## config.mk

```make
export PLATFORM = ihp-sg13g2
export DESIGN_NAME = div_share_arbiter
export DESIGN_NICKNAME = d
export VERILOG_FILES = /design/src/rtl/div_share_arbiter_pkg.sv /design/src/rtl/div_tag_fifo.sv /design/src/rtl/div_share_arbiter.sv
export SDC_FILE = /design/constraint.sdc
export NUM_CORES = 1
export LEC_CHECK = 0
export ABC_AREA = 0
export BUFFER_PORTS_ARGS = -buffer_cell sg13g2_buf_1
export CAP_MARGIN = 10
export CORE_MARGIN = 30
export CORE_UTILIZATION = 40
export DETAILED_ROUTE_END_ITERATION = 7
export HOLD_SLACK_MARGIN = 0.02
export PLACE_DENSITY = 0.7
export SLEW_MARGIN = 15
export SYNTH_ARGS = -nofsm -noshare
export SYNTH_HDL_FRONTEND = slang
export SYNTH_HIERARCHICAL = 1
export SYNTH_SLANG_ARGS = --single-unit
```

## constraint.sdc

```tcl
create_clock -name clk -period 2.5 [get_ports clk]
set_input_delay 0.25 -clock clk [delete_from_list [all_inputs] [get_ports clk]]
set_output_delay 0.25 -clock clk [all_outputs]
set_load 0.01 [all_outputs]
```

## src/rtl/div_share_arbiter_pkg.sv

```systemverilog
// Shared types and constants for the shared-divider arbiter and its tag FIFO.
package div_share_arbiter_pkg;

  localparam int DEF_NUM_REQ   = 4;
  localparam int DEF_TAG_DEPTH = 8;

  localparam int DIVIDEND_W = 40;
  localparam int DIVISOR_W  = 20;
  localparam int RESULT_W   = 48;

  // The quotient sits in the divider result word between these bit positions.
  localparam int QUOT_HI = 41;
  localparam int QUOT_LO = 2;

  typedef enum logic [1:0] {
    ST_IDLE,
    ST_ARB,
    ST_DRAIN
  } state_t;

endpackage

```

## src/rtl/div_tag_fifo.sv

```systemverilog
// In-order tag FIFO: remembers which requester owns each divider result in flight.
module div_tag_fifo #(
  parameter  int WIDTH = 3,
  parameter  int DEPTH = 8,
  localparam int PTR_W = (DEPTH > 1) ? $clog2(DEPTH) : 1,
  localparam int CNT_W = $clog2(DEPTH + 1)
) (
  input  logic             clk,
  input  logic             rst_n,
  input  logic             i_push,
  input  logic [WIDTH-1:0] i_push_data,
  input  logic             i_pop,
  output logic [WIDTH-1:0] o_head,
  output logic             o_full,
  output logic             o_empty,
  output logic [CNT_W-1:0] o_count
);

  logic [WIDTH-1:0] r_mem [DEPTH];
  logic [PTR_W-1:0] r_wr_ptr;
  logic [PTR_W-1:0] r_rd_ptr;
  logic [CNT_W-1:0] r_count;
  logic             w_do_push;
  logic             w_do_pop;

  assign o_full    = (r_count == CNT_W'(DEPTH));
  assign o_empty   = (r_count == '0);
  assign o_count   = r_count;
  assign o_head    = r_mem[r_rd_ptr];
  assign w_do_push = i_push && !o_full;
  assign w_do_pop  = i_pop && !o_empty;

  // NOTE: the storage array has no reset; r_count alone says which entries are valid.
  always_ff @(posedge clk) begin
    if (w_do_push) r_mem[r_wr_ptr] <= i_push_data;
  end

  always_ff @(posedge clk or negedge rst_n) begin
    if (!rst_n) begin
      r_wr_ptr <= '0;
      r_rd_ptr <= '0;
      r_count  <= '0;
    end else begin
      if (w_do_push) r_wr_ptr <= (r_wr_ptr == PTR_W'(DEPTH - 1)) ? '0 : r_wr_ptr + PTR_W'(1);
      if (w_do_pop)  r_rd_ptr <= (r_rd_ptr == PTR_W'(DEPTH - 1)) ? '0 : r_rd_ptr + PTR_W'(1);
      case ({w_do_push, w_do_pop})
        2'b10:   r_count <= r_count + CNT_W'(1);
        2'b01:   r_count <= r_count - CNT_W'(1);
        default: r_count <= r_count;
      endcase
    end
  end

endmodule

```

## src/rtl/div_share_arbiter.sv

```systemverilog
// Round-robin arbiter sharing one fixed-latency, in-order divider among NUM_REQ requesters.
module div_share_arbiter
  import div_share_arbiter_pkg::*;
#(
  parameter  int NUM_REQ   = DEF_NUM_REQ,
  parameter  int TAG_DEPTH = DEF_TAG_DEPTH,
  localparam int IDX_W     = (NUM_REQ > 1) ? $clog2(NUM_REQ) : 1,
  localparam int TAG_W     = IDX_W + 1,
  localparam int CNT_W     = $clog2(TAG_DEPTH + 1)
) (
  input  logic                            clk,
  input  logic                            rst_n,
  input  logic [NUM_REQ-1:0]              req,
  input  logic [NUM_REQ*DIVIDEND_W-1:0]   req_dividend,
  input  logic [NUM_REQ*DIVISOR_W-1:0]    req_divisor,
  output logic [NUM_REQ-1:0]              gnt,
  input  logic                            clear,
  output logic                            div_valid,
  output logic [DIVIDEND_W-1:0]           div_dividend,
  output logic [DIVISOR_W-1:0]            div_divisor,
  input  logic                            div_out_valid,
  input  logic [RESULT_W-1:0]             div_out_data,
  output logic [NUM_REQ-1:0]              rsp_valid,
  output logic [DIVIDEND_W-1:0]           rsp_quot,
  output logic                            rsp_divzero,
  output logic                            busy,
  output logic                            proto_err
);

  state_t                  r_state;
  logic [IDX_W-1:0]        r_rr_ptr;
  logic                    r_div_valid;
  logic [DIVIDEND_W-1:0]   r_div_dividend;
  logic [DIVISOR_W-1:0]    r_div_divisor;
  logic [NUM_REQ-1:0]      r_rsp_valid;
  logic [DIVIDEND_W-1:0]   r_rsp_quot;
  logic                    r_rsp_divzero;
  logic                    r_proto_err;

  logic [NUM_REQ-1:0]      w_gnt;
  logic                    w_gnt_any;
  logic [IDX_W-1:0]        w_gnt_idx;
  logic [IDX_W-1:0]        w_cand;
  logic                    w_can_grant;
  logic [DIVIDEND_W-1:0]   w_sel_dividend;
  logic [DIVISOR_W-1:0]    w_sel_divisor;
  logic [TAG_W-1:0]        w_push_tag;
  logic [TAG_W-1:0]        w_head_tag;
  logic                    w_fifo_full;
  logic                    w_fifo_empty;
  logic [CNT_W-1:0]        w_fifo_count;
  logic                    w_unused_result;

  // A full FIFO blocks the grant even if a result pops it this very cycle.
  assign w_can_grant = (r_state == ST_ARB) && !clear && !w_fifo_full;

  // NOTE: always_comb uses blocking assignments with a default for every output first, so no latch is inferred.
  always_comb begin
    w_gnt     = '0;
    w_gnt_any = 1'b0;
    w_gnt_idx = '0;
    w_cand    = '0;
    if (w_can_grant) begin
      for (int k = 0; k < NUM_REQ; k++) begin
        w_cand = IDX_W'((int'(r_rr_ptr) + k) % NUM_REQ);
        if (!w_gnt_any && req[w_cand]) begin
          w_gnt_any = 1'b1;
          w_gnt_idx = w_cand;
        end
      end
      if (w_gnt_any) w_gnt[w_gnt_idx] = 1'b1;
    end
  end

  assign w_sel_dividend  = req_dividend[int'(w_gnt_idx)*DIVIDEND_W +: DIVIDEND_W];
  assign w_sel_divisor   = req_divisor[int'(w_gnt_idx)*DIVISOR_W +: DIVISOR_W];
  assign w_push_tag      = {w_gnt_idx, (w_sel_divisor == '0)};
  assign w_unused_result = ^{div_out_data[RESULT_W-1:QUOT_HI+1], div_out_data[QUOT_LO-1:0]};

  div_tag_fifo #(
    .WIDTH (TAG_W),
    .DEPTH (TAG_DEPTH)
  ) u_tag_fifo (
    .clk         (clk),
    .rst_n       (rst_n),
    .i_push      (w_gnt_any),
    .i_push_data (w_push_tag),
    .i_pop       (div_out_valid),
    .o_head      (w_head_tag),
    .o_full      (w_fifo_full),
    .o_empty     (w_fifo_empty),
    .o_count     (w_fifo_count)
  );

  always_ff @(posedge clk or negedge rst_n) begin
    if (!rst_n) begin
      r_state        <= ST_IDLE;
      r_rr_ptr       <= '0;
      r_div_valid    <= 1'b0;
      r_div_dividend <= '0;
      r_div_divisor  <= '0;
      r_rsp_valid    <= '0;
      r_rsp_quot     <= '0;
      r_rsp_divzero  <= 1'b0;
      r_proto_err    <= 1'b0;
    end else begin
      r_div_valid <= w_gnt_any;
      if (w_gnt_any) begin
        r_div_dividend <= w_sel_dividend;
        r_div_divisor  <= w_sel_divisor;
        r_rr_ptr       <= (int'(w_gnt_idx) == NUM_REQ - 1) ? '0 : w_gnt_idx + IDX_W'(1);
      end

      r_rsp_valid <= '0;
      if (div_out_valid) begin
        if (w_fifo_empty) begin
          r_proto_err <= 1'b1;
        end else begin
          r_rsp_valid[w_head_tag[TAG_W-1:1]] <= 1'b1;
          r_rsp_quot    <= div_out_data[QUOT_HI:QUOT_LO];
          r_rsp_divzero <= w_head_tag[0];
        end
      end

      case (r_state)
        ST_IDLE: begin
          if (clear)     r_state <= ST_DRAIN;
          else if (|req) r_state <= ST_ARB;
        end
        ST_ARB: begin
          if (clear)                            r_state <= ST_DRAIN;
          else if (req == '0 && w_fifo_empty)   r_state <= ST_IDLE;
        end
        ST_DRAIN: begin
          // Restart arbitration from requester 0 once every in-flight result is back.
          if (!clear && w_fifo_empty) begin
            r_state  <= ST_IDLE;
            r_rr_ptr <= '0;
          end
        end
        default: r_state <= ST_IDLE;
      endcase
    end
  end

  assign gnt          = w_gnt;
  assign div_valid    = r_div_valid;
  assign div_dividend = r_div_dividend;
  assign div_divisor  = r_div_divisor;
  assign rsp_valid    = r_rsp_valid;
  assign rsp_quot     = r_rsp_quot;
  assign rsp_divzero  = r_rsp_divzero;
  assign proto_err    = r_proto_err;
  assign busy         = (r_state != ST_IDLE) || (w_fifo_count != '0);

endmodule

```

==> impl_metrics.py <==
metrics = {
    "run_status": {
        "status": "complete, but fails checks",
        "violations": "fanout limit",
    },
    "place": {
        "gp_congestion": 0.6355,
        "hpwl_mm": 36.84,
        "port_buffers": 399,
        "pre_cts_ws_ps": 130.2,
        "dp_cells": 1185,
    },
    "synth": {
        "ys_ff_latch": 145,
        "synthMuxAreaShare_pct": 19.43,
        "ys_types": 34,
        "synth_warnings": 4,
        "synth_comb_area_leader": "multiplexers",
        "synthSimpleGateAreaFrac_pct": 12.83,
        "synth_cells": 714,
        "yosysSeqAreaShare_pct": 50.85,
        "synth_area_sq_um": 13970,
        "syn_avg_cell_area_sq_um": 19.56,
        "yosys.area_share.xor_xnor_pct": 0.8313,
        "synth_compound_area_share_pct": 11.00,
    },
    "setup_path": {
        "path_common_cell": "buf_1",
        "cpPeakStageDelay_ps": 280,
        "end_kind": "output port",
        "path_cells": "nor3_2, nand2_2, inv_2, nor4_2, nand3b_1, buf_2, nor2_1, buf_1, buf_1",
        "crit_family": "simple AND/OR/NAND/NOR gates",
        "cp.required_ps": 2250,
        "crit_arrival_ps": 2040,
        "start_kind": "flop",
        "crit_fanout": 8,
        "path_class": "reg -> out",
        "slowest_stage": "dfrbpq_1",
        "critPathBufInv": 4,
    },
    "sta": {
        "drv_fanout": 1,
        "fin_crit_sh_pct": 91.45,
        "final.setup_skew_ps": 5.669,
        "slew_headroom_pct": 79.67,
        "max_freq_mhz": 437.4,
        "tns_ps": 0,
        "worstMarginPinSlew_ps": 509.6,
        "final-hold-violation-count": 0,
        "min_period_ps": 2286,
        "fin_ws_ps": 213.8,
        "slew_viol_final": 0,
        "rsz0062_at_grt": "no",
        "setup_violations": 0,
    },
    "route": {
        "wl_metal2_mm": 23.48,
        "wl_metal4_mm": 1.108,
        "ant_nets": 0,
        "wl_mm": 43.15,
        "wl_metal3_mm": 18.56,
        "dr.pass1.iters": 4,
        "wl_per_cell_microns": 34.52,
        "drt-initial-drc-count": 440,
        "vias": 7296,
        "top_layer_used": "Metal4",
        "drc": 0,
        "vias_per_cell": 5.837,
    },
    "floorplanning": {
        "placementRows": 49,
        "start_util_pct": 40.50,
        "die_y_microns": 246.9,
        "tap_cells": 0,
        "io_pins": 408,
        "die_w_microns": 246.9,
        "core_area_sq_um": 34500,
        "dieArea_sq_um": 60950,
    },
    "cells_and_area": {
        "final_common_cell": "buf_1",
        "seqCellArea_sq_um": 7103,
        "syn2layout_area_growth_pct": 34.55,
        "diodes": 0,
        "finalNonFillerCells": 1250,
        "multi_input_area_sq_um": 6160,
        "drive_above_1_share_pct": 6.160,
        "filler_cell_count": 1900,
        "nNetsFinal": 1533,
        "layout_common_cells": "buf_1, dfrbpq_1, mux2_1, nand2_1, o21ai_1",
    },
    "cts": {
        "clock_path_buffers": 3,
        "cts_tree": "built",
        "cts_max_level": 5,
        "clk_pin_slew_ps": 30,
        "numCtsBuffers": 49,
        "clock_latency_ps": 370,
        "root_buffer": "buf_8",
        "cts_sinks": 145,
        "hold_buffers": 0,
    },
    "hold_path": {
        "hold_path_class": "in -> reg",
    },
    "global_routing": {
        "antenna_found_initial": 0,
        "grt_max_degree": 17,
        "grt_overflow": 0,
        "grt_pass1_wl_mm": 61.08,
        "grt_usage_pct": 9.129,
        "first_global_vias": 7397,
    },
    "power": {
        "peakVddDrop_mv": 6.796,
        "p_leak_nw": 1101,
        "powerDensity_nw_per_um2": 506.5,
    },
    "flow_run": {
        "drv_cap": 0,
    },
}
registers in the layout (all words and copies together) (netlist names):
| name | flops |
|---|---|
| rsp_quot | 40 |
| div_divisor | 20 |
| r_rr_ptr | 2 |
| u_tag_fifo/r_mem | 24 |
| u_tag_fifo/o_count | 4 |
| rsp_divzero | 1 |
| u_tag_fifo/r_wr_ptr | 3 |
| div_valid | 1 |
| r_state | 2 |
| u_tag_fifo/r_rd_ptr | 3 |
| div_dividend | 40 |
| proto_err | 1 |
| rsp_valid | 4 |
cells in the mapped netlist (all sizes together):
master  instances  area, sq um
nand4           6        65.32
nor2b          10        94.35
nand2b          8        72.58
nor4            8        141.5
buf            52        615.1
a22oi           1        10.85
xnor2           6        87.09
xor2            2        29.03
a221oi         43        624.2
mux4            6        228.6
dfrbpq        145         7103
tiehi           1        7.258
a21oi          48        435.5
nor2           12        87.09
a21o            1        12.70
nand3           9        81.65
nand2         138         1009
nor3            9        103.4
o21ai          50        453.6
and2            4        36.29
inv            10        83.46
mux2          137         2486
and3            2        25.40
nand3b          6        76.20
cell type report:
cell class | count | share of cell area [%]
Timing Repair Buffer | 501 | 19.63
Clock buffer | 49 | 8.003
Inverter | 10 | 0.4441
Clock inverter | 15 | 0.4344
Tie cell | 24 | 0.9267
Sequential cell | 145 | 37.79
Multi-Input combinational cell | 506 | 32.77
kinds of logic (layout without fill, tap and decap cells):
kind of cell	Yosys count	in the layout
multiplexers	143	143
buffers and inverters	62	575
AND/OR/NAND/NOR	212	212
XOR/XNOR	8	8
AO/OA/AOI/OAI	143	143
flip-flops	145	145
other	1	24
layer usage:
metal / up-vias / GRT usage (%)
Metal5: - / 0
Metal4: 0 / 0.1339
Metal3: 180 / 14.02
Metal2: 3378 / 23.35
Metal1: 3738 / -
what timing repair did:
action	in CTS	in global routing
setup buffers	0	1
setup endpoints to repair	0	11
gates resized for setup	0	1
worst register-to-register path: stages (launching register included):
cell and delay, ps:
dfrbpq_1 280, nor3_2 90, nand2_2 50, inv_2 40, nor4_2 230, nand3b_1 130
buf_2 160, nor2_1 250, buf_1 250, buf_2 160, buf_1 180, a221oi_1 150
o21ai_1 120
worst paths after layout:
check | start | endpoint | slack (ps) | depth (start not counted)
worst max-delay path | u_tag_fifo/o_count[2]$_DFFE_PN0P_ | gnt[2] | 210 | 9
worst min-delay path | div_out_data[15] | rsp_quot[13]$_DFFE_PN0P_ | 70 | 2
worst max register to register | u_tag_fifo/o_count[2]$_DFFE_PN0P_ | div_dividend[30]$_DFFE_PN0P_ | 260 | 12
worst min register to register | div_dividend[26]$_DFFE_PN0P_ | div_dividend[26]$_DFFE_PN0P_ | 280 | 2
max in group asynchronous | rst_n | rsp_quot[28]$_DFFE_PN0P_ | 1520 | 4
min in group asynchronous | rst_n | div_dividend[36]$_DFFE_PN0P_ | 270 | 1
through the flow:
stage | utilization, % | instance area [sq um] | power, mW | hold slack (ps)
2_1_floorplan | - | 14140 | 5.857 | 276.3
3_3_place_gp | 49.82 | 17180 | 6.777 | 270.8
3_5_place_dp | 49.82 | 17180 | 6.830 | 275.9
4_1_cts | 54.41 | 18770 | 9.577 | 44.36
5_1_grt | 54.49 | 18800 | 9.923 | 36.72
6_report | 54.49 | 18800 | 9.520 | 71.78
where the power goes:
part | switching, mW | total (mW) | internal [mW]
registers | 0.332 | 4.67 | 4.34
logic | 1.08 | 2.11 | 1.03
clock network | 0.821 | 2.73 | 1.91
total | 2.23 | 9.52 | 7.29
(Power assumes the default switching activity.)
